$ cat src/rtl/fact_bcd_converter.sv
// Sequential double-dabble converter: turns the factorial unit's binary result
// into packed BCD, one shift per clock, and counts significant decimal digits.
module fact_bcd_converter #(
  parameter int BIN_W  = 16,
  parameter int DIGITS = 5
) (
  input  logic                  clk,
  input  logic                  reset,
  input  logic                  start,
  input  logic [BIN_W-1:0]      bin,
  output logic                  busy,
  output logic                  done,
  output logic [4*DIGITS-1:0]   bcd,
  output logic [2:0]            ndigits
);

  localparam int SR_W  = 4*DIGITS + BIN_W;
  localparam int CNT_W = (BIN_W > 1) ? $clog2(BIN_W) : 1;

  localparam logic [1:0] S_IDLE  = 2'd0;
  localparam logic [1:0] S_SHIFT = 2'd1;
  localparam logic [1:0] S_DONE  = 2'd2;

  logic [1:0]       state;
  logic [SR_W-1:0]  sr;
  logic [SR_W-1:0]  sr_adj;
  logic [SR_W-1:0]  sr_next;
  logic [CNT_W-1:0] cnt;
  logic [2:0]       nd_next;

  // Add-3 adjust on every BCD nibble, then the shift; nd_next looks at the
  // post-shift BCD field so it is valid on the final shift edge.
  always_comb begin
    // NOTE: every always_comb output gets a default first so no latch is inferred.
    sr_adj = sr;
    for (int i = 0; i < DIGITS; i++) begin
      if (sr[BIN_W+4*i +: 4] >= 4'd5)
        sr_adj[BIN_W+4*i +: 4] = sr[BIN_W+4*i +: 4] + 4'd3;
    end
    sr_next = {sr_adj[SR_W-2:0], 1'b0};

    nd_next = 3'd1;
    for (int i = 1; i < DIGITS; i++) begin
      if (sr_next[BIN_W+4*i +: 4] != 4'd0)
        nd_next = 3'(i + 1);
    end
  end

  always_ff @(posedge clk or posedge reset) begin
    if (reset) begin
      // NOTE: sequential state uses non-blocking assignments so every flop
      // samples pre-edge values regardless of statement order.
      state   <= S_IDLE;
      sr      <= '0;
      cnt     <= '0;
      bcd     <= '0;
      ndigits <= 3'd1;
    end else begin
      case (state)
        S_IDLE: begin
          if (start) begin
            sr    <= {{(4*DIGITS){1'b0}}, bin};
            cnt   <= '0;
            state <= S_SHIFT;
          end
        end
        S_SHIFT: begin
          sr  <= sr_next;
          cnt <= cnt + 1'b1;
          if (cnt == CNT_W'(BIN_W - 1)) begin
            state   <= S_DONE;
            bcd     <= sr_next[SR_W-1 -: 4*DIGITS];
            ndigits <= nd_next;
          end
        end
        S_DONE:  state <= S_IDLE;
        default: state <= S_IDLE;
      endcase
    end
  end

  assign busy = (state != S_IDLE);
  assign done = (state == S_DONE);

endmodule
$ cat config.mk
export PLATFORM = asap7
export DESIGN_NAME = fact_bcd_converter
export DESIGN_NICKNAME = d
export VERILOG_FILES = /design/src/rtl/fact_bcd_converter.sv
export SDC_FILE = /design/constraint.sdc
export NUM_CORES = 1
export LEC_CHECK = 0
export ABC_AREA = 1
export BUFFER_PORTS_ARGS = -buffer_cell BUFx2_ASAP7_75t_R
export CAP_MARGIN = 20
export CELL_PAD_IN_SITES_DETAIL_PLACEMENT = 1
export CELL_PAD_IN_SITES_GLOBAL_PLACEMENT = 1
export CORE_ASPECT_RATIO = 1.2
export CORE_UTILIZATION = 50
export CORNER = BC
export DETAILED_ROUTE_END_ITERATION = 10
export GPL_ROUTABILITY_DRIVEN = 0
export MAX_ROUTING_LAYER = M5
export PLACE_DENSITY = 0.95
export SLEW_MARGIN = 10
export SYNTH_ARGS = -nofsm -noshare
export SYNTH_HDL_FRONTEND = slang
export SYNTH_SLANG_ARGS = --single-unit
$ cat constraint.sdc
# times in ps, capacitances in fF
create_clock -name clk -period 310 [get_ports clk]
set_input_delay 62 -clock clk [delete_from_list [all_inputs] [get_ports clk]]
set_output_delay 62 -clock clk [all_outputs]
set_load 2 [all_outputs]
# --- Yosys cells after proc, flatten, opt, wreduce, memory -nomap -nowiden ---
# Index checks and enable logic that the tools add are counted.
word_totals:
  rom_bits: 0
  input_bits: 19
  output_inout_bits: 25
  word_cells: 47
  mem_bits_rw: 0
  reg_bits: 65
  latchBits: 0
  memories: 0
classes:
  bitwise: 0
  n_mul: 0
  addsub: 6
  muxes: 16
  order_cmp: 5
  reduce_logical: 10
  n_div: 0
  n_eq_ne: 5
  shifts: 0
ops:
  columns: ["op", "n"]
  rows:
  - ["one-hot mux 36 bit (2 select lines)", 1]
  - ["two-way mux 36 bit", 1]
  - ["greater-or-equal comparator 4 x 3 -> 1 bit, second input constant", 5]
  - ["two-way mux 4 bit", 5]
  - ["adder 4 x 2 -> 4 bit, second input constant", 4]
  - ["nonzero test 4 bit", 4]
  - ["two-way mux 3 bit", 4]
  - ["one-hot mux 4 bit (2 select lines)", 1]
  - ["two-way mux 2 bit", 3]
  - ["AND reduction 2 bit", 3]
  - ["adder 4 x 1 -> 4 bit, second input constant", 1]
  - ["equality test 4 bit, second input constant", 1]
  - ["!= test 2 bit, second input constant", 2]
  - ["one-hot mux 2 bit (2 select lines)", 1]
  - ["nonzero test 2 bit", 2]
  - ["adder 3 x 2 -> 3 bit, second input constant", 1]
  - ["equality test 2 x 1 -> 1 bit, second input constant", 1]
  - ["equality test 2 bit, second input constant", 1]
  - ["logical NOT 2 bit", 1]

# --- Logic depth before layout (Yosys ltp) ---
logic_depth:
  depth_word: 7
  ltp_mapped: 8
  mapped_depth_nobuf: 8

# --- Least setup slack after synthesis ---
# No wires, ideal clock.
synth_timing:
  kind: "register to register"
  startpoint: "reg cnt[0]"
  endpoint: "reg bcd[12]"
  stages_incl_launch_ff: 8
  t_required_ps: 295.3
  setup_slack_ps: 129.3
  arrival_time_ps: 166.0
  setup_time_ps: 14.7
  synth_period_minus_slack_ps: 180.7
  n_path_buf: 1
  cell_sequence: "DFFASRHQNx1 > NOR2x2 > AND2x4 > NAND2x2 > NOR2x2 > BUFx6f > NAND2x1 > OA21x2"
synth_via:
  elab_chain_len: 2
synth_rtl:
  columns: ["item", "line_no", "source"]
  rows:
  - ["start: declaration", "28", "logic [CNT_W-1:0] cnt;"]
  - ["start signal: assignment", "69", "cnt <= cnt + 1'b1;"]
  - ["equality test 4 bit", "70", "if (cnt == CNT_W'(BIN_W - 1)) begin"]
  - ["AND reduction 2 bit (no line)", null, null]
  - ["end signal: assignment", "72", "bcd <= sr_next[SR_W-1 -: 4*DIGITS];"]
  - ["end: declaration", "13", "output logic [4*DIGITS-1:0] bcd,"]
# No other way between the ends.
# A chain may end at the register's enable or synchronous reset.

# --- Final worst setup path ---
layout_timing:
  startpoint: "reg state[1]"
  endpoint: "out busy"
layout_via:
  elab_chain_len: 1
layout_rtl:
  columns: ["item", "line_no", "source"]
  rows:
  - ["start: declaration", "24", "logic [1:0] state;"]
  - ["start signal: assignment", "53", "state <= S_IDLE;"]
  - ["start signal: assignment", "64", "state <= S_SHIFT;"]
  - ["start signal: assignment", "71", "state <= S_DONE;"]
  - ["nonzero test 2 bit", "82", "assign busy = (state != S_IDLE);"]
  - ["end: declaration", "11", "output logic busy,"]
# No other way between the ends.

==> flow_metrics.py <==
metrics = {
    "yosys": {
        "synthArstFlopShare_pct": 100,
        "yosysTopAreaCell": "DFFASRHQNx1",
        "seq_area_frac_synth_pct": 49.9,
        "synth_top_area_share_pct": 49.9,
        "yosys_warnings": 1,
        "syn-cell-area_um2": 49.3,
        "synth_commonest_cells": "INVx1 (73), DFFASRHQNx1 (65), AO21x1 (49)",
        "netlist_instances": 345,
        "synth_area_per_cell_um2": 0.143,
        "synthDistinctLibCells": 27,
        "synth.most_common_cell": "INVx1",
        "synthFlopType": "DFFASRHQNx1",
        "yosys_register_bits": 65,
        "synth.area.top_cells": "DFFASRHQNx1 (50%), AO21x1 (8.7%), INVx1 (6.5%)",
    },
    "finish": {
        "nets": 471,
        "fill_cells": 725,
        "syn2layout_area_growth_pct": 19.1,
        "seq_area_um2": 24.6,
        "n_antenna_cell": 0,
        "multi_input_area_um2": 20.0,
        "drive_above_1_share_pct": 23.6,
    },
    "floorplan": {
        "dieArea_um2": 143,
        "die_w_um": 11.1,
        "rows": 40,
        "start_util_pct": 50.7,
        "core-area_um2": 97.4,
        "chipHeight_um": 12.9,
        "io_pins": 44,
    },
    "worst_setup_path": {
        "required_ps": 248,
        "crit_fanout": 15,
        "crit_type": "register to output port",
        "end_kind": "output port",
        "arrival_ps": 170,
        "cp-start-kind": "register",
    },
    "clock_network": {
        "root_buffer": "BUFx4",
        "clock_path_buffers": 2,
        "cts_setup_buffers": 0,
        "h-tree-depth": 3,
        "clock-sinks": 65,
        "tritoncts": "done",
        "hold_buffers": 0,
        "clock_latency_ps": 47,
        "ctsResizeCount": 0,
        "clk_pin_slew_ps": 17,
        "cts-buffers-inserted": 9,
    },
    "grt": {
        "track_usage_pct": 11.6,
        "grt_pass1_wl_um": 1600,
        "grt_pass1_vias": 3365,
        "grt_remaining_overflow": 0,
        "grt_max_degree": 40,
    },
    "pwr": {
        "vdd_ir_drop_max_mv": 7.35,
        "power_density_mw_per_mm2": 34200,
        "leakage_nw": 25.2,
    },
    "run": {
        "maxCapViolations": 0,
    },
    "routing": {
        "detail-route-antenna-nets": 0,
        "drtIter0Drc": 61,
        "routed_via_density": 6.18,
        "drcViolationCount": 0,
        "vias": 3319,
        "routed_wl_um": 960,
        "dr.pass1.iters": 4,
        "post_drt_wl_per_cell_um": 1.79,
    },
    "worst_hold_path": {
        "hold_class": "input port to register",
    },
    "timing": {
        "finClkSkew_ps": 3.19,
        "slew_violations": 0,
        "min_period_ps": 232,
        "setup_violations": 0,
        "relSlewSlack_pct": 58.0,
        "finalSetupTns_ps": 0,
        "finalHoldViolCount": 0,
        "timing.fmax_ghz": 4.31,
        "grt_setup_unrepaired": "false",
        "timing.final.ws_setup_ps": 77.8,
        "worstMarginPinSlew_ps": 134,
        "fin_crit_sh_pct": 74.9,
    },
    "place": {
        "dp.final_hpwl_um": 697,
        "place_ws_ps": 94.1,
        "io_buffers": 43,
    },
    "status": {
        "outcome": "finished clean",
    },
}
-- through the flow --
step / hold slack (ps) / total power [mW] / std cells / utilization [%] / instance area (µm²)
after floorplan: 38.3 / 1.60 / 409 / - / 52.1
after global placement: 39.7 / 1.72 / 521 / 58.3 / 56.8
after detailed placement: 41.1 / 1.75 / 521 / 58.3 / 56.8
after CTS: 27.2 / 2.02 / 537 / 60.3 / 58.8
after global routing: 25.4 / 2.08 / 537 / 60.3 / 58.8
final: 27.9 / 2.01 / 537 / 60.3 / 58.8
-- worst paths after layout --
kind / start / to / slack (ps) / cells past startpoint
max: state[1] / busy / 78 / 4
min: bin[0] / sr[0] / 28 / 2
max reg2reg: cnt[0] / bcd[5] / 88 / 7
min reg2reg: ndigits[2] / ndigits[2] / 41 / 1
max in group asynchronous: reset / bcd[7] / 199 / 3
min in group asynchronous: reset / sr[3] / 42 / 2
-- critical path: stages (launching register included) --
cell and delay (ps):
DFFASRHQNx1 51, BUFx3 28, AND2x2 21, INVx1 6, BUFx2 15
-- logic make-up (layout without fill, tap and decap cells) --
group	after synthesis	count (layout)	share of synthesized area, %
buf+inv	91	139	9.46
xor+xnor	11	11	3.58
other cells	1	65	0.0887
simple gates	56	56	11.3
flops	65	65	49.9
compound gates	121	121	25.6
-- cell type report --
| class | instances | share of cell area [%] |
|---|---|---|
| Tie cell | 65 | 4.84 |
| Inverter | 74 | 5.58 |
| Sequential cell | 65 | 41.9 |
| Multi-Input combinational cell | 188 | 34.0 |
| Timing Repair Buffer | 49 | 6.33 |
| Clock inverter | 3 | 0.397 |
| Clock buffer | 13 | 2.95 |
| Tap cell | 80 | 3.97 |
-- layout by cell type (no fill, tap or decap), drive strengths merged, types with 9 or more instances in the layout --
master | Yosys | layout
TIEHI | 1 | 65
INV | 74 | 77
DFFASRHQN | 65 | 65
NOR2 | 32 | 32
OA21 | 21 | 21
XOR2 | 10 | 10
AO32 | 17 | 17
AO21 | 49 | 49
AOI21 | 16 | 16
OAI21 | 9 | 9
NAND2 | 16 | 16
BUF | 17 | 62
-- power by group --
group	internal (mW)	switching, mW	total [mW]
sequential	0.536	0.132	0.668
combinational	0.512	0.567	1.08
clock	0.146	0.119	0.266
total	1.19	0.818	2.01
-- sequential cells by signal, indices dropped and copies added, names as in the netlist --
register	cells
sr	36
bcd	20
cnt	4
ndigits	3
state	2
-- metal layers --
metal  wire length (µm)  part of all wire (%)  GRT usage (%)
M7                    0                     0              -
M2                  323                    34           16.8
M5                   21                   2.2           2.46
M6                    0                     0              -
M3                  543                    57           20.5
M4                   71                   7.4           3.17
Note: power is estimated with default switching activity, not from simulation.
